[config.mk]
export PLATFORM = asap7
export DESIGN_NAME = word_to_byte_lane
export DESIGN_NICKNAME = d
export VERILOG_FILES = /design/src/rtl/word_to_byte_lane_pkg.sv /design/src/rtl/word_to_byte_lane_fifo.sv /design/src/rtl/word_to_byte_lane.sv
export SDC_FILE = /design/constraint.sdc
export NUM_CORES = 1
export LEC_CHECK = 0
export BUFFER_PORTS_ARGS = -buffer_cell BUFx4_ASAP7_75t_R
export CAP_MARGIN = 40
export CELL_PAD_IN_SITES_DETAIL_PLACEMENT = 1
export CELL_PAD_IN_SITES_GLOBAL_PLACEMENT = 1
export CORE_MARGIN = 1.2
export CORE_UTILIZATION = 40
export CORNER = BC
export CTS_BUF_LIST = BUFx8_ASAP7_75t_R BUFx16f_ASAP7_75t_R
export CTS_CLUSTER_SIZE = 40
export DETAILED_ROUTE_END_ITERATION = 12
export PLACE_DENSITY_LB_ADDON = 0.15
export SETUP_SLACK_MARGIN = 20.0
export SLEW_MARGIN = 20
export SYNTH_ARGS = -nofsm -noshare
export SYNTH_HDL_FRONTEND = slang
export SYNTH_SLANG_ARGS = --single-unit
[constraint.sdc]
# times in ps, capacitances in fF
create_clock -name clk_4f -period 490 [get_ports clk_4f]
set_input_delay 49 -clock clk_4f [delete_from_list [all_inputs] [get_ports clk_4f]]
set_output_delay 49 -clock clk_4f [all_outputs]
set_load 1 [all_outputs]
[src/rtl/word_to_byte_lane_pkg.sv]
// Shared constants, state encoding and byte-select helper for the
// word-to-byte lane serializer.
package word_to_byte_lane_pkg;

  localparam logic [7:0]  IDLE_BYTE  = 8'hBC;  // K28.5 comma, sent between words
  localparam int unsigned WORD_W     = 32;
  localparam int unsigned BYTE_W     = 8;
  localparam int unsigned FIFO_DEPTH = 2;
  localparam int unsigned CNT_W      = 2;      // holds 0..FIFO_DEPTH

  typedef enum logic {
    ST_IDLE = 1'b0,  // no word loaded
    ST_SEND = 1'b1   // a word is loaded, byte_idx names the byte on data_out
  } lane_state_t;

  // Byte idx of a word, MSB first (idx 0 -> [31:24], idx 3 -> [7:0]).
  function automatic logic [BYTE_W-1:0] byte_of(input logic [WORD_W-1:0] w,
                                                input logic [1:0]        idx);
    logic [BYTE_W-1:0] b;
    case (idx)
      2'd0:    b = w[WORD_W-1          -: BYTE_W];
      2'd1:    b = w[WORD_W-1-BYTE_W   -: BYTE_W];
      2'd2:    b = w[WORD_W-1-2*BYTE_W -: BYTE_W];
      default: b = w[BYTE_W-1:0];
    endcase
    return b;
  endfunction

endpackage

[src/rtl/word_to_byte_lane_fifo.sv]
// fifo_palabras: two-entry word FIFO with count/full/empty, pointers wrap
// modulo 2. Push while full and pop while empty are ignored.
module fifo_palabras
  import word_to_byte_lane_pkg::*;
(
  input  logic              clk_4f,
  input  logic              reset,
  input  logic              push,
  input  logic              pop,
  input  logic [WORD_W-1:0] wdata,
  output logic [WORD_W-1:0] rdata,
  output logic [CNT_W-1:0]  count,
  output logic              full,
  output logic              empty
);

  logic [WORD_W-1:0] mem [FIFO_DEPTH];
  logic              wr_ptr;
  logic              rd_ptr;
  logic              push_ok;
  logic              pop_ok;

  assign full    = (count == CNT_W'(FIFO_DEPTH));
  assign empty   = (count == '0);
  assign push_ok = push && !full;
  assign pop_ok  = pop && !empty;
  assign rdata   = mem[rd_ptr];

  // Storage array: written on accepted pushes only.
  // NOTE: the data array has no reset; count and pointers define validity, so
  // clearing it would only add reset fan-out.
  always_ff @(posedge clk_4f) begin
    if (push_ok) begin
      mem[wr_ptr] <= wdata;
    end
  end

  // Pointers and occupancy; a simultaneous push and pop leaves count unchanged.
  // NOTE: state registers use non-blocking assignments so every flop samples
  // pre-edge values regardless of statement order.
  always_ff @(posedge clk_4f or negedge reset) begin
    if (!reset) begin
      wr_ptr <= 1'b0;
      rd_ptr <= 1'b0;
      count  <= '0;
    end else begin
      if (push_ok) wr_ptr <= wr_ptr + 1'b1;
      if (pop_ok)  rd_ptr <= rd_ptr + 1'b1;
      case ({push_ok, pop_ok})
        2'b10:   count <= count + 1'b1;
        2'b01:   count <= count - 1'b1;
        default: count <= count;
      endcase
    end
  end

endmodule

[src/rtl/word_to_byte_lane.sv]
// word_to_byte_lane: buffers 32-bit lane words in a 2-entry FIFO and
// serializes them MSB byte first on a registered byte stream, sending
// IDLE_BYTE with valid_out low whenever no word is available.
module word_to_byte_lane
  import word_to_byte_lane_pkg::*;
#(
  parameter logic [BYTE_W-1:0] IDLE_BYTE = word_to_byte_lane_pkg::IDLE_BYTE
) (
  input  logic              clk_4f,
  input  logic              reset,
  input  logic [WORD_W-1:0] data_in,
  input  logic              valid_in,
  output logic              ready_out,
  output logic [BYTE_W-1:0] data_out,
  output logic              valid_out,
  output logic              overflow
);

  lane_state_t       state, state_nxt;
  logic [1:0]        byte_idx, idx_nxt;
  logic [WORD_W-1:0] cur_word, word_nxt;
  logic [BYTE_W-1:0] data_nxt;
  logic              valid_nxt;

  logic              push;
  logic              pop;
  logic [WORD_W-1:0] fifo_head;
  logic [CNT_W-1:0]  fifo_count;
  logic              fifo_full;
  logic              fifo_empty;

  // Readiness comes from the pre-edge count, so a pop this cycle cannot reopen it.
  assign ready_out = (fifo_count < CNT_W'(FIFO_DEPTH));
  assign push      = valid_in && ready_out;

  fifo_palabras u_fifo (
    .clk_4f (clk_4f),
    .reset  (reset),
    .push   (push),
    .pop    (pop),
    .wdata  (data_in),
    .rdata  (fifo_head),
    .count  (fifo_count),
    .full   (fifo_full),
    .empty  (fifo_empty)
  );

  // Serializer next state: at a word boundary load the FIFO head or go idle,
  // otherwise step to the next byte of the loaded word.
  always_comb begin
    // NOTE: every output of this block gets a default first so no path can
    // leave one unassigned and infer a latch.
    state_nxt = state;
    idx_nxt   = byte_idx;
    word_nxt  = cur_word;
    data_nxt  = data_out;
    valid_nxt = valid_out;
    pop       = 1'b0;
    if (state == ST_IDLE || byte_idx == 2'd3) begin
      if (!fifo_empty) begin
        pop       = 1'b1;
        word_nxt  = fifo_head;
        data_nxt  = byte_of(fifo_head, 2'd0);
        valid_nxt = 1'b1;
        idx_nxt   = 2'd0;
        state_nxt = ST_SEND;
      end else begin
        data_nxt  = IDLE_BYTE;
        valid_nxt = 1'b0;
        idx_nxt   = 2'd0;
        state_nxt = ST_IDLE;
      end
    end else begin
      idx_nxt   = byte_idx + 2'd1;
      data_nxt  = byte_of(cur_word, byte_idx + 2'd1);
      valid_nxt = 1'b1;
    end
  end

  // Serializer registers; reset discards any partially sent word.
  always_ff @(posedge clk_4f or negedge reset) begin
    if (!reset) begin
      state     <= ST_IDLE;
      byte_idx  <= 2'd0;
      cur_word  <= '0;
      data_out  <= IDLE_BYTE;
      valid_out <= 1'b0;
    end else begin
      state     <= state_nxt;
      byte_idx  <= idx_nxt;
      cur_word  <= word_nxt;
      data_out  <= data_nxt;
      valid_out <= valid_nxt;
    end
  end

  // Sticky flag: a word offered while the FIFO was full is dropped.
  always_ff @(posedge clk_4f or negedge reset) begin
    if (!reset) begin
      overflow <= 1'b0;
    end else if (valid_in && fifo_full) begin
      overflow <= 1'b1;
    end
  end

endmodule
# Word-level counts from Yosys, hierarchy flattened
# Memories as Yosys holds them, arrays and structs flattened.
# Index checks and enable logic that the tools add are counted.
[word_totals]
romBits = 0
ff_bits = 49
input_bits = 35
latch_bits = 0
memories = 1
ramBits = 64
[memory_table]
columns = ["name", "words", "word_bits", "rd", "rd_ports_with_merged_regs", "write_ports", "line", "text"]
rows = [
  ["u_fifo.mem", 2, 32, 1, 0, 1, "word_to_byte_lane_fifo.sv:17", "logic [WORD_W-1:0] mem [FIFO_DEPTH];"],
]
[classes]
eq_ne = 6
div_mod_pow = 0
multipliers = 0
n_addsub = 5
magnitude_cmp = 1
mux = 10
n_reduce_logical = 11
n_shift = 0
n_bitwise = 2
[op_table]
columns = ["cell", "n"]
rows = [
  ["$pmux W8 S3", 1],
  ["$mux W8", 2],
  ["$eq A2 B2 Y1 const B", 4],
  ["$mux W1", 5],
  ["$add A2 B1 Y2 const B", 2],
  ["$eq A2 B1 Y1 const B", 2],
  ["$logic_and A1 B1 Y1", 4],
  ["$logic_not A2 Y1", 2],
  ["$pmux W2 S2", 1],
  ["$add A1 B1 Y1 const B", 2],
  ["$logic_not A1 Y1", 2],
  ["$lt A2 B2 Y1 const B", 1],
  ["$mux W2", 1],
  ["$not A1 Y1", 2],
  ["$reduce_and A2 Y1", 1],
  ["$reduce_bool A2 Y1", 1],
  ["$sub A2 B1 Y2 const B", 1],
  ["$logic_or A1 B1 Y1", 1],
]

# Depth between registers and ports, before layout
# Gate-level depths: netlist of run 1.
[logic_depth]
word_depth = 6
mapped_depth = 6
depth_no_buf = 4

# Modules after synthesis
# A second synthesis of run 1 with hierarchy kept.
[hier_totals]
hier_cells = 520
area_unflattened_um2 = 71.734
[modules_own_cells]
columns = ["mod", "instances", "cells_each", "area_each_um2", "seq_area_each_um2"]
rows = [
  ["fifo_palabras", 1, 335, 44.615, 20.179],
  ["word_to_byte_lane", 1, 185, 27.119, 14.026],
]

# Worst setup path before layout of run 1
# No wires, ideal clock.
[synth_timing]
kind = "register to register"
start = "register u_fifo.count[1]"
end = "memory u_fifo.mem[1][10]"
slack_ps = 325.3
n_path_buf = 2
setup_ps = 15.2
required_ps = 474.8
t_arrival_ps = 149.5
stages_incl_launch_ff = 7
path_cell_list = "DFFASRHQNx1 AND2x2 AND2x2 BUFx6f BUFx6f NOR2x1 AO21x1"
[synth_via]
elab_chain_cells = 5
word_cells_on_any_way = 7
cone_classes = "order compare (1); eq/ne (1); mux (2); reduce/logical (3)"
[synth_rtl]
columns = ["item", "line", "text"]
rows = [
  ["start, declared", "word_to_byte_lane_fifo.sv:12", "output logic [CNT_W-1:0] count,"],
  ["start signal, assigned", "word_to_byte_lane_fifo.sv:50", "2'b10: count <= count + 1'b1;"],
  ["start signal, assigned", "word_to_byte_lane_fifo.sv:51", "2'b01: count <= count - 1'b1;"],
  ["start signal, assigned", "word_to_byte_lane_fifo.sv:52", "default: count <= count;"],
  ["$lt A2 B2 Y1 / $eq A2 B2 Y1 (equally long branches)", "word_to_byte_lane.sv:33, word_to_byte_lane_fifo.sv:23", ""],
  ["$logic_and A1 B1 Y1 / $logic_not A1 Y1 (equally long branches)", "word_to_byte_lane.sv:34, word_to_byte_lane_fifo.sv:25", ""],
  ["$logic_and A1 B1 Y1 *", "word_to_byte_lane_fifo.sv:25", "assign push_ok = push && !full;"],
  ["$mux W1 *", "word_to_byte_lane_fifo.sv:33", "if (push_ok) begin"],
  ["$mux W1 (implied by the code) *", "word_to_byte_lane_fifo.sv:34", "mem[wr_ptr] <= wdata;"],
  ["end, declared", "word_to_byte_lane_fifo.sv:17", ""],
]
# Every way passes the cells marked *; elsewhere a longest branch is shown, timed or not.

# Worst setup path after layout of run 1
[layout_timing]
start = "register byte_idx[0]"
end = "register cur_word[0]"
[layout_via]
elab_chain_cells = 3
[layout_rtl]
columns = ["item", "line", "text"]
rows = [
  ["start, declared", "word_to_byte_lane.sv:20", "logic [1:0] byte_idx, idx_nxt;"],
  ["start signal, assigned", "word_to_byte_lane.sv:90", "byte_idx <= idx_nxt;"],
  ["$eq A2 B2 Y1", "word_to_byte_lane.sv:59", "if (state == ST_IDLE || byte_idx == 2'd3) begin"],
  ["$logic_or A1 B1 Y1", "word_to_byte_lane.sv:59", ""],
  ["$reduce_and A2 Y1 (no source line)", "n/a", ""],
  ["end signal, assigned", "word_to_byte_lane.sv:91", "cur_word <= word_nxt;"],
  ["end, declared", "word_to_byte_lane.sv:21", "logic [WORD_W-1:0] cur_word, word_nxt;"],
]
# No other way between the ends.
# A chain may end at the register's enable or synchronous reset.

==> out/qor.log, run 1 <==
[floorplanning] Initial Util 40.9%
[drt] average wire per cell in the routed design 1.69 um
[global_routing] via count of the first global-routing pass 4090
[floorplanning] number of placement rows 47
[sta] timing-limited maximum frequency 4230 MHz
[critical_path] arrival time of data at the critical path endpoint 264 ps
[drt] Initial DRC Count 87
[logic_synthesis] number of flip-flops and latches in the synthesized netlist 105
[global_routing] wire length of the first global-routing pass 1880 um
[power_and_ir_drop] worst vdd rail ir drop 3960 uV
[logic_synthesis] number of distinct library cells after synthesis 26
[floorplanning] die area 234 sq um
[sta] worst-case clock skew 2.69 ps
[power_and_ir_drop] switching component of the power 0.554 mW
[sta] Final Critical Period 236 ps
[layout] Filler Cell Count 1030
[sta] unrepaired setup endpoints after global routing no
[global_routing] total grt overflow 0
[drt] sum of routed wire length over all layers 1110 um
[layout] post-route design area 76.5 sq um
[global_routing] global routing usage summed across all routing layers 6.22%
[logic_synthesis] portion of the post-synthesis area used by sequential elements 51.3%
[job] max-cap viol count 0
[clocking] number of clock sinks 105
[floorplanning] die outline height 15.3 um
[clocking] PostCTS Resize Cnt 0
[floorplanning] placeable core region 163 sq um
[clocking] CTS Buffer Depth 2
[power_and_ir_drop] Int Pwr 1.15 mW
[clocking] hold-fix buffer count after cts 0
[clocking] Clock Latency Late Sink 42 ps
[layout] diode insertion count for antenna repair 0
[status] status finished clean
[layout] relative area change from synthesis to final layout 14.8%
[floorplanning] I/O pins 46
[clocking] clock root buffer master BUFx8
[logic_synthesis] cell count after synthesis 484
[clocking] CTS H-tree lvls 3
[clocking] TritonCTS buffer count 9
[critical_path] Max FO, Critical Path 24
[placed_design] number of input and output port buffers inserted 45
[drt] final antenna-violating net count 0
[power_and_ir_drop] switching portion of total power 32.5%
[logic_synthesis] Syn. warnings 1
[critical_path] startpoint types flop
[clocking] register clock-pin slew on the reported worst setup and hold paths 14 ps
[layout] area taken by flip-flops and latches 34.2 sq um
[global_routing] pin count of the biggest net entering global routing 42
[sta] Max-Slew Margin vs Limit 49.8%
[critical_path] data required time of the critical path 518 ps
[power_and_ir_drop] clock share of power 12.2%
[sta] Max Slew Vio Count 0
[clocking] CTS tree built
[power_and_ir_drop] Pwr per Cell Area 22300 mW/mm^2
[placed_design] placement-stage cell area 74.4 sq um
[sta] final-report hold violation count 0
[drt] via count 3971
[sta] Hold WS 15.7 ps
[hold_path] worst min-delay path class in2async
[layout] area used by multi-input combinational logic 26.7 sq um
[critical_path] crit path kind reg2reg
[power_and_ir_drop] combinational fraction of design power 44.4%
[floorplanning] Die Span X 15.3 um
[sta] sum of negative setup slack 0 ps
[drt] DRC 0
[placed_design] dpl hpwl 794 um
[logic_synthesis] total standard cell area after synthesis 66.6 sq um
[layout] net count of the finished layout 592
[drt] detailed-routing iteration count for the pre-antenna-repair pass 3
[clocking] post-CTS setup buffer count 0
[power_and_ir_drop] sequential power share 43.5%
[power_and_ir_drop] Static Leak 41.2 nW
[placed_design] placer congestion estimate 0.536
[sta] setup violation total in the final timing report 0
[critical_path] Worst R2R Path Depth 4
[drt] ratio of routed vias to standard cells 6.05
[logic_synthesis] average cell area after synthesis 0.138 sq um
[critical_path] kind of capture point of the worst setup path flop
[sta] slew of the pin with the lowest slew margin 161 ps
[sta] part of the cycle the worst path needs 48.3%
[layout] fraction of layout cells with a size suffix above 1 26.7%
## flip-flops by register name, indices dropped and copies added, names as in the netlist
register / cells
byte_idx: 2
cur_word: 24
overflow: 1
valid_out: 1
u_fifo.wr_ptr: 1
u_fifo.rd_ptr: 1
state: 1
u_fifo.mem: 64
data_out: 8
u_fifo.count: 2
## power by group through the flow
stage | registers, mW | logic [mW] | clock network [mW]
detailed placement | 0.752 | 0.759 | 0
global route | 0.752 | 0.800 | 0.220
finish | 0.740 | 0.756 | 0.207
global placement | 0.751 | 0.734 | 0
floorplan | 0.729 | 0.686 | 0
CTS | 0.743 | 0.761 | 0.211
## Yosys cell counts (all sizes together)
cell type / count / share of area (%)
OR3: 4 / 0.53
AND2: 22 / 2.9
XOR2: 2 / 0.48
AND4: 3 / 0.46
INV: 69 / 4.6
XNOR2: 2 / 0.48
AO21: 105 / 14
TIEHI: 1 / 0.066
OAI22: 1 / 0.22
NOR2: 72 / 9.5
OA211: 32 / 5.6
DFFASRHQN: 41 / 23
OA21: 2 / 0.31
OR2: 2 / 0.26
AOI211: 3 / 0.79
AO221: 1 / 0.22
BUF: 28 / 4.0
NAND2: 29 / 3.8
DFFHQN: 64 / 28
AND3: 1 / 0.13
## through the flow
| step | util, % | setup WS, ps | instances | total power, mW |
|---|---|---|---|---|
| 6_report | 46.9 | 254 | 656 | 1.70 |
| 5_1_grt | 46.9 | 246 | 656 | 1.77 |
| 4_1_cts | 46.9 | 255 | 656 | 1.72 |
| 3_5_place_dp | 45.6 | 258 | 640 | 1.51 |
| 3_3_place_gp | 44.8 | 247 | 636 | 1.48 |
| 2_1_floorplan | - | 325 | 524 | 1.42 |
## cell usage in the layout (no fill, tap or decap)
cell type	netlist	layout
XOR2x2	2	2
DFFHQNx1	64	64
BUFx8	0	11
INVx2	1	1
BUFx12f	0	1
OR2x2	2	2
AND4x1	3	3
AND2x2	22	22
BUFx16f	0	3
BUFx3	6	1
DFFASRHQNx1	41	41
TIEHIx1	1	41
BUFx4	0	45
XNOR2x2	2	2
AO21x2	24	24
NOR2x2	1	1
OA211x2	32	32
AO221x1	1	1
NAND2x1	29	29
AOI211x1	3	3
NOR2x1	71	71
OR3x1	4	4
OA21x2	2	2
AO21x1	81	81
AND3x2	0	1
INVx1	68	73
OAI22x1	1	1
## path summary, 6_finish.rpt
kind / startpoint / endpoint / slack [ps]
max: byte_idx[0]$_DFF_PN0_ / cur_word[0]$_DFFE_PN0P_ / 254
min: reset / overflow$_DFFE_PN0P_ / 16
max reg2reg: byte_idx[0]$_DFF_PN0_ / cur_word[0]$_DFFE_PN0P_ / 254
min reg2reg: overflow$_DFFE_PN0P_ / overflow$_DFFE_PN0P_ / 46
max in group asynchronous: reset / data_out[2]$_DFF_PN1_ / 428
min in group clk_4f: data_in[12] / u_fifo.mem[1][12]$_DFFE_PP_ / 25
## worst max-delay path: stages, from the launching register on
cell and delay (ps):
DFFASRHQNx1 77, NOR2x2 24, NOR2x1 19, AO21x1 61, AO21x2 31
## logic make-up (layout without fill, tap and decap cells)
| kind of cell | after synthesis | after routing | synth area share (%) |
|---|---|---|---|
| other | 1 | 41 | 0.0656 |
| buffers and inverters | 97 | 135 | 8.58 |
| xor gates and xnor gates | 4 | 4 | 0.963 |
| and+or+nand+nor | 133 | 133 | 17.6 |
| DFF | 105 | 105 | 51.3 |
| AOI/OAI and AO/OA | 144 | 144 | 21.4 |
## per-layer routing
metal | wire length, um | vias up | track usage, %
M1 | - | 1655 | -
M2 | 486 | 2178 | 13.8
M3 | 524 | 107 | 12.4
M4 | 60 | 31 | 1.75
M5 | 38 | 0 | 2.38
M6 | 0 | 0 | 0
M7 | 0 | - | 0
## final cells by class
type,instances,area share (%)
Sequential cell,105,44.7
Clock buffer,11,2.52
Timing Repair Buffer,50,7.72
Multi-Input combinational cell,281,34.9
Clock inverter,5,0.286
Tap cell,94,3.58
Inverter,69,3.96
Tie cell,41,2.34
No activity file was read; power rests on OpenSTA's default activity.
==> run 2: changes to the inputs <==
- clock period: 490 -> 240 ps (I/O delays scaled with it)
==> run 2 against run 1 <==
Net effect: largest cell class unchanged; power is 100% higher; clock power up 110%; hold slack got worse by 11 ps; final cell count is 6.1% higher; register-to-register slack worse by 210 ps; global-route usage about the same; worst setup slack got worse by 210 ps; die area unchanged; critical path depth unchanged; routed wire length rose by 0.18%.
==> out/qor.log, run 2 (synthesis gave the netlist of run 1 again) <==
[global_routing] M3 Use GR 12.2% [-0.14 points]
[sta] part of the cycle the worst path needs 81.8% [+33 points]
[critical_path] endpoint of the most critical register-to-register path data_out[1]$_DFF_PN0_
[sta] worst-case clock skew 3.09 ps [+0.400 ps]
[clocking] clock root buffer master BUFx8
[sta] Max-Slew Margin vs Limit 66.1% [+16 points]
[critical_path] arrival time of data at the critical path endpoint 225 ps [-40 ps]
[floorplanning] I/O pins 46 [unchanged]
[layout] Top reg by flops u_fifo.mem
[layout] net count of the finished layout 632 [+6.8%]
[critical_path] startpoint types flop
[sta] Final Critical Period 196 ps [-40.3 ps]
[layout] biggest registers after layout u_fifo.mem (64), cur_word (24), data_out (8)
[layout] fraction of layout cells with a size suffix above 1 32.2% [+5.5 points]
[drt] sum of routed wire length over all layers 1110 um [+0.18%]
[global_routing] total grt overflow 0 [unchanged]
[global_routing] GRT M2 Usage 14.0% [+0.15 points]
[drt] detailed-routing iteration count for the pre-antenna-repair pass 3 [unchanged]
[floorplanning] number of placement rows 47 [unchanged]
[sta] timing-limited maximum frequency 5100 MHz [+21%]
[power_and_ir_drop] overall power of the completed layout 3.47 mW [+100%]
[sta] Hold WS 4.46 ps [-11.3 ps]
[global_routing] via count of the first global-routing pass 4186 [+2.3%]
[drt] via count 4059 [+2.2%]
[layout] diode insertion count for antenna repair 0 [unchanged]
[sta] Max Slew Vio Count 0 [unchanged]
[global_routing] M4 usage in global routing 1.98% [+0.22 points]
[power_and_ir_drop] Static Leak 42.4 nW [+2.9%]
[critical_path] kind of capture point of the worst setup path flop
[global_routing] most congested layer reported by global routing M2
[floorplanning] Die Span X 15.3 um [unchanged]
[global_routing] wire length of the first global-routing pass 1890 um [+0.43%]
[global_routing] global routing usage summed across all routing layers 6.23% [+0.016 points]
[critical_path] data required time of the critical path 268 ps [-249 ps]
[layout] most common library cell in the layout ignoring fill and taps AO21x1
[clocking] Clock Latency Late Sink 42 ps [about the same]
[sta] final-report hold violation count 0 [unchanged]
[placed_design] Placed Cells incl. Taps 646 [+0.94%]
[layout] max FFs per register 64 [unchanged]
[clocking] CTS H-tree lvls 3 [unchanged]
[job] max-cap viol count 0 [unchanged]
[layout] number of standard cells in the layout, taps in and fillers out 696 [+6.1%]
[drt] DRC 0 [unchanged]
[critical_path] crit path kind reg2reg
[floorplanning] Initial Util 40.9% [unchanged]
[hold_path] worst min-delay path class in2async
[clocking] CTS Buffer Depth 2 [unchanged]
[sta] sum of negative setup slack 0 ps [unchanged]
[floorplanning] die outline height 15.3 um [unchanged]
[power_and_ir_drop] worst vdd rail ir drop 7460 uV [+88%]
[critical_path] Max FO, Critical Path 33 [+38%]
[clocking] TritonCTS buffer count 9 [unchanged]
[placed_design] dpl hpwl 789 um [-0.63%]
[clocking] PostCTS Resize Cnt 0 [unchanged]
[drt] Initial DRC Count 98 [+13%]
[placed_design] placer congestion estimate 0.539 [+0.54%]
[floorplanning] die area 234 sq um [unchanged]
[critical_path] R2R setup slack 44 ps [-210 ps]
[layout] leading cell types in the layout, fill and taps excluded 81 x AO21x1, 71 x NOR2x1, 69 x INVx1
[drt] ratio of routed vias to standard cells 5.83 [-3.7%]
[drt] final antenna-violating net count 0 [unchanged]
[critical_path] startpoint of the most critical register-to-register path u_fifo.count[1]$_DFFE_PN0P_
[status] status finished clean
[sta] setup violation total in the final timing report 0 [unchanged]
[global_routing] pin count of the biggest net entering global routing 42 [unchanged]
[clocking] post-CTS setup buffer count 0 [unchanged]
[layout] relative area change from synthesis to final layout 18.4%
[layout] post-layout utilization of the core 48.4% [+1.5 points]
[clocking] number of clock sinks 105 [unchanged]
[critical_path] Worst R2R Path Depth 4 [unchanged]
[clocking] register clock-pin slew on the reported worst setup and hold paths 15 ps [about the same]
[placed_design] number of input and output port buffers inserted 45 [unchanged]
[sta] unrepaired setup endpoints after global routing no
[floorplanning] placeable core region 163 sq um [unchanged]
[power_and_ir_drop] Pwr per Cell Area 44000 mW/mm^2 [+97%]
[sta] slew of the pin with the lowest slew margin 108 ps [-52.2 ps]
[clocking] CTS tree built
[drt] average wire per cell in the routed design 1.60 um [-5.6%]
[run 2: cell types whose count changed in the layout (fill, tap and decap cells not counted), sizes merged]
cell,change
INV,+1
BUF,+39
[run 2: power by group]
group	total (mW)	internal, mW	switching (mW)
sequential	1.49	1.25	0.244
clock	0.427	0.201	0.226
combinational	1.55	0.880	0.672
total	3.47	2.33	1.14
[run 2: per-layer routing]
| metal | vias up | wire, um | part of all wire [%] |
|---|---|---|---|
| M6 | 0 | 0 | 0 |
| M5 | 0 | 31 | 2.8 |
| M4 | 30 | 59 | 5.3 |
| M7 | - | 0 | 0 |
| M1 | 1735 | - | - |
| M2 | 2198 | 491 | 44 |
| M3 | 96 | 529 | 48 |
[run 2: what timing repair did]
action,4_1_cts,5_1_grt
hold buffers,34,0
endpoints found under the hold margin,100,0
setup endpoints to repair,0,0
[run 2: how the worst max path moves through the flow]
stage / cells after the start / endpoint / from / slack, ps
after floorplan: 6 / u_fifo.mem[1][10]$_DFFE_PP_ / u_fifo.count[1]$_DFFE_PN0P_ / 75
after global placement: 4 / data_out[1]$_DFF_PN0_ / u_fifo.count[1]$_DFFE_PN0P_ / 53
after detailed placement: 4 / data_out[1]$_DFF_PN0_ / u_fifo.count[1]$_DFFE_PN0P_ / 52
after CTS: 4 / data_out[1]$_DFF_PN0_ / u_fifo.count[1]$_DFFE_PN0P_ / 49
after global routing: 4 / data_out[1]$_DFF_PN0_ / u_fifo.count[1]$_DFFE_PN0P_ / 42
final: 4 / data_out[1]$_DFF_PN0_ / u_fifo.count[1]$_DFFE_PN0P_ / 44
[run 2: area by class of cell]
| class | instances | area (sq um) |
|---|---|---|
| tie cells | 41 | 1.79 |
| inverters | 69 | 3.03 |
| clock buffers | 10 | 1.75 |
| repair buffers | 90 | 8.27 |
| multi-input cells | 281 | 26.7 |
| fillers | 1093 | 84.2 |
| flip-flops and latches | 105 | 34.2 |
| well taps | 94 | 2.74 |
| clock inverters | 6 | 0.423 |
[run 2: critical path, stage by stage (launching register included)]
cell         delay, ps
DFFASRHQNx1         60
NAND2x1             23
OA21x2              40
OA211x2             31
OR3x1               13
[run 2: stage by stage]
step,instance area (sq um),worst slack [ps]
4_1_cts,78.9,49.4
5_1_grt,78.9,41.7
2_1_floorplan,68.4,75.3
6_report,78.9,43.8
3_3_place_gp,74.2,52.8
3_5_place_dp,74.2,52.3
==> run 3: changes to the inputs <==
- clock period: 240 -> 195 ps (I/O delays scaled with it)
==> run 3 against run 2 <==
Net effect: routed wire length is 8.6% higher; largest power group unchanged; flip-flop and latch count stayed put; final cell count is 1.1% higher; sequential power up 23%; via count rose by 5.3%; largest cell class unchanged; sequential share of layout area fell by 0.51 points; highest routed layer unchanged; hold slack lost 10 ps; design area increased by 1.2%; global-route usage grew 0.39 points; critical endpoint is now data_out[4]$_DFF_PN1_; clock power up 24%; the run now ends with negative hold slack unresolved.
==> out/qor.log, run 3 (synthesis gave the netlist of run 1 again) <==
[status] status complete, but fails checks
[status] violations in the final reports negative hold slack
[drt] DRC 0 [unchanged]
[power_and_ir_drop] Static Leak 43.3 nW [+2.0%]
[layout] Filler Cell Count 1086 [-0.64%]
[sta] timing-limited maximum frequency 5850 MHz [+15%]
[critical_path] Max FO, Critical Path 13 [-61%]
[drt] detailed-routing iteration count for the pre-antenna-repair pass 3 [unchanged]
[sta] Max Slew Vio Count 0 [unchanged]
[sta] Final Critical Period 171 ps [-25.2 ps]
[critical_path] kind of capture point of the worst setup path flop
[drt] WL M3 598 um [+13%]
[drt] Initial DRC Count 79 [-19%]
[power_and_ir_drop] clock share of power 12.2% [about the same]
[placed_design] placer congestion estimate 0.542 [+0.54%]
[layout] biggest registers after layout u_fifo.mem (64), cur_word (24), data_out (8)
[critical_path] Setup crit end data_out[4]$_DFF_PN1_
[drt] ratio of routed vias to standard cells 6.07 [+4.1%]
[critical_path] endpoint of the most critical register-to-register path data_out[4]$_DFF_PN1_
[floorplanning] placeable core region 163 sq um [unchanged]
[critical_path] largest delay contributor family on the critical path buffers and inverters
[power_and_ir_drop] combinational fraction of design power 45.9% [+1.2 points]
[floorplanning] I/O pins 46 [unchanged]
[sta] final-report hold violation count 5 [+5]
[floorplanning] number of placement rows 47 [unchanged]
[layout] leading cell types in the layout, fill and taps excluded 81 x AO21x1, 71 x INVx1, 71 x NOR2x1
[placed_design] number of input and output port buffers inserted 45 [unchanged]
[critical_path] arrival time of data at the critical path endpoint 199 ps [-25 ps]
[placed_design] dpl hpwl 851 um [+7.8%]
[drt] via count 4273 [+5.3%]
[clocking] CTS tree built
[power_and_ir_drop] Pwr per Cell Area 54500 mW/mm^2 [+24%]
[drt] average wire per cell in the routed design 1.72 um [+7.4%]
[job] max-cap viol count 0 [unchanged]
[sta] unrepaired setup endpoints after global routing no
[clocking] Clock Latency Late Sink 43 ps [about the same]
[hold_path] worst min-delay path class in2async
[power_and_ir_drop] Int Pwr 2.92 mW [+26%]
[drt] M2 routed wirelength after detailed routing 513 um [+4.5%]
[drt] final antenna-violating net count 0 [unchanged]
[critical_path] crit path kind reg2reg
[layout] post-layout utilization of the core 49.0% [+0.58 points]
[critical_path] stage delay of the slowest cell on the critical path 49 ps [-11 ps]
[critical_path] data required time of the critical path 223 ps [-45 ps]
[critical_path] cell at the slowest stage of the critical path DFFASRHQNx1
[floorplanning] die outline height 15.3 um [unchanged]
[sta] setup violation total in the final timing report 0 [unchanged]
[layout] fraction of layout cells with a size suffix above 1 32.8% [+0.56 points]
[global_routing] global routing usage summed across all routing layers 6.62% [+0.39 points]
[global_routing] pin count of the biggest net entering global routing 42 [unchanged]
[global_routing] total grt overflow 0 [unchanged]
[sta] Max-Slew Margin vs Limit 67.5% [+1.4 points]
[power_and_ir_drop] overall power of the completed layout 4.35 mW [+25%]
[critical_path] Worst R2R Path Depth 5 [+1]
[power_and_ir_drop] worst vdd rail ir drop 9080 uV [+22%]
[layout] max FFs per register 64 [unchanged]
[floorplanning] Initial Util 40.9% [unchanged]
[critical_path] crit path launch byte_idx[0]$_DFF_PN0_
[sta] Hold WS -5.77 ps [-10.2 ps]
[clocking] number of clock sinks 105 [unchanged]
[clocking] TritonCTS buffer count 9 [unchanged]
[layout] relative area change from synthesis to final layout 19.8%
[critical_path] startpoint of the most critical register-to-register path byte_idx[0]$_DFF_PN0_
[critical_path] Worst path depth 5 [+1]
[clocking] register clock-pin slew on the reported worst setup and hold paths 15 ps [about the same]
[sta] part of the cycle the worst path needs 87.7% [+5.9 points]
[critical_path] Bufs and invs on worst path 2 [+2]
[layout] net count of the finished layout 640 [+1.3%]
[floorplanning] die area 234 sq um [unchanged]
[power_and_ir_drop] switching portion of total power 32.9% [about the same]
[critical_path] R2R setup slack 24 ps [-20 ps]
[sta] worst-case clock skew 2.55 ps [-0.541 ps]
[drt] DR WL M4 58 um [-1.7%]
[power_and_ir_drop] sequential power share 42.0% [-1.0 points]
[sta] sum of negative setup slack 0 ps [unchanged]
[global_routing] wire length of the first global-routing pass 1990 um [+5.4%]
[clocking] CTS H-tree lvls 3 [unchanged]
[clocking] clock root buffer master BUFx8
[layout] most common library cell in the layout ignoring fill and taps AO21x1
[critical_path] critical-path cell list BUFx3, INVx1, AO21x1, OA211x2, NOR2x1
[global_routing] via count of the first global-routing pass 4303 [+2.8%]
[clocking] CTS Buffer Depth 2 [unchanged]
[layout] Top reg by flops u_fifo.mem
[layout] diode insertion count for antenna repair 0 [unchanged]
[floorplanning] Die Span X 15.3 um [unchanged]
[sta] slew of the pin with the lowest slew margin 104 ps [-4.55 ps]
[critical_path] startpoint types flop
[drt] sum of routed wire length over all layers 1210 um [+8.6%]
[power_and_ir_drop] switching component of the power 1.43 mW [+25%]
==> run 3: cell count changes in the layout (fill, tap and decap cells not counted), sizes merged <==
cell	before	now
BUF	100	108
INV	75	74
OA21	2	3
==> run 3: area by class of cell <==
type                    count  area [sq um]  area share [%]
well taps                  94          2.74            3.43
multi-input cells         282          26.8            33.5
flip-flops and latches    105          34.2            42.8
inverters                  69          3.03            3.80
clock inverters             5         0.277           0.347
clock buffers              11          1.92            2.41
repair buffers             97          9.08            11.4
tie cells                  41          1.79            2.25
==> run 3: routing by layer <==
metal	GRT usage [%]	vias up	share of wire [%]
M1	-	1753	-
M7	0	-	0
M5	2.43	0	3.1
M4	1.79	30	4.8
M6	0	0	0
M2	14.6	2374	42
M3	13.5	116	50
==> run 3: how the worst min path moves through the flow <==
stage          slack (ps)  startpoint                        end
6_report               -6       reset  u_fifo.wr_ptr$_DFFE_PN0P_
5_1_grt               0.5       reset       overflow$_DFFE_PN0P_
3_5_place_dp           36       reset       overflow$_DFFE_PN0P_
2_1_floorplan          -6       reset      data_out[2]$_DFF_PN1_
4_1_cts                 2       reset       overflow$_DFFE_PN0P_
3_3_place_gp           36       reset       overflow$_DFFE_PN0P_
==> run 3: stage by stage <==
step	cell area (sq um)	worst slack [ps]	hold WS (ps)	std cells
after global routing	79.8	20.1	0.489	704
after CTS	79.7	21.4	1.68	703
after floorplan	68.4	30.3	-6.29	524
after detailed placement	74.9	9.65	36.0	652
final	79.8	24.0	-5.77	704
after global placement	74.9	12.8	35.8	652
==> run 3: what timing repair did <==
action                     4_1_cts  5_1_grt
hold buffers                    34        0
gates cloned                     1        0
hold endpoints to repair       101        0
resized for setup                0        1
setup buffers                    0        1
setup endpoints to repair       28       36
==> run 3: power by group through the flow <==
stage                     registers [mW]  logic [mW]  clock network [mW]
after floorplan                     1.83        1.72                   0
after global placement              1.86        1.95                   0
after detailed placement            1.86        1.97                   0
after CTS                           1.84        2.00               0.539
after global routing                1.85        2.11               0.562
final                               1.83        2.00               0.529
==> run 3: worst reg2reg max path: stages, from the launching register on <==
cell and delay [ps]:
DFFASRHQNx1 49, BUFx3 26, INVx1 26, AO21x1 23, OA211x2 24, NOR2x1 9
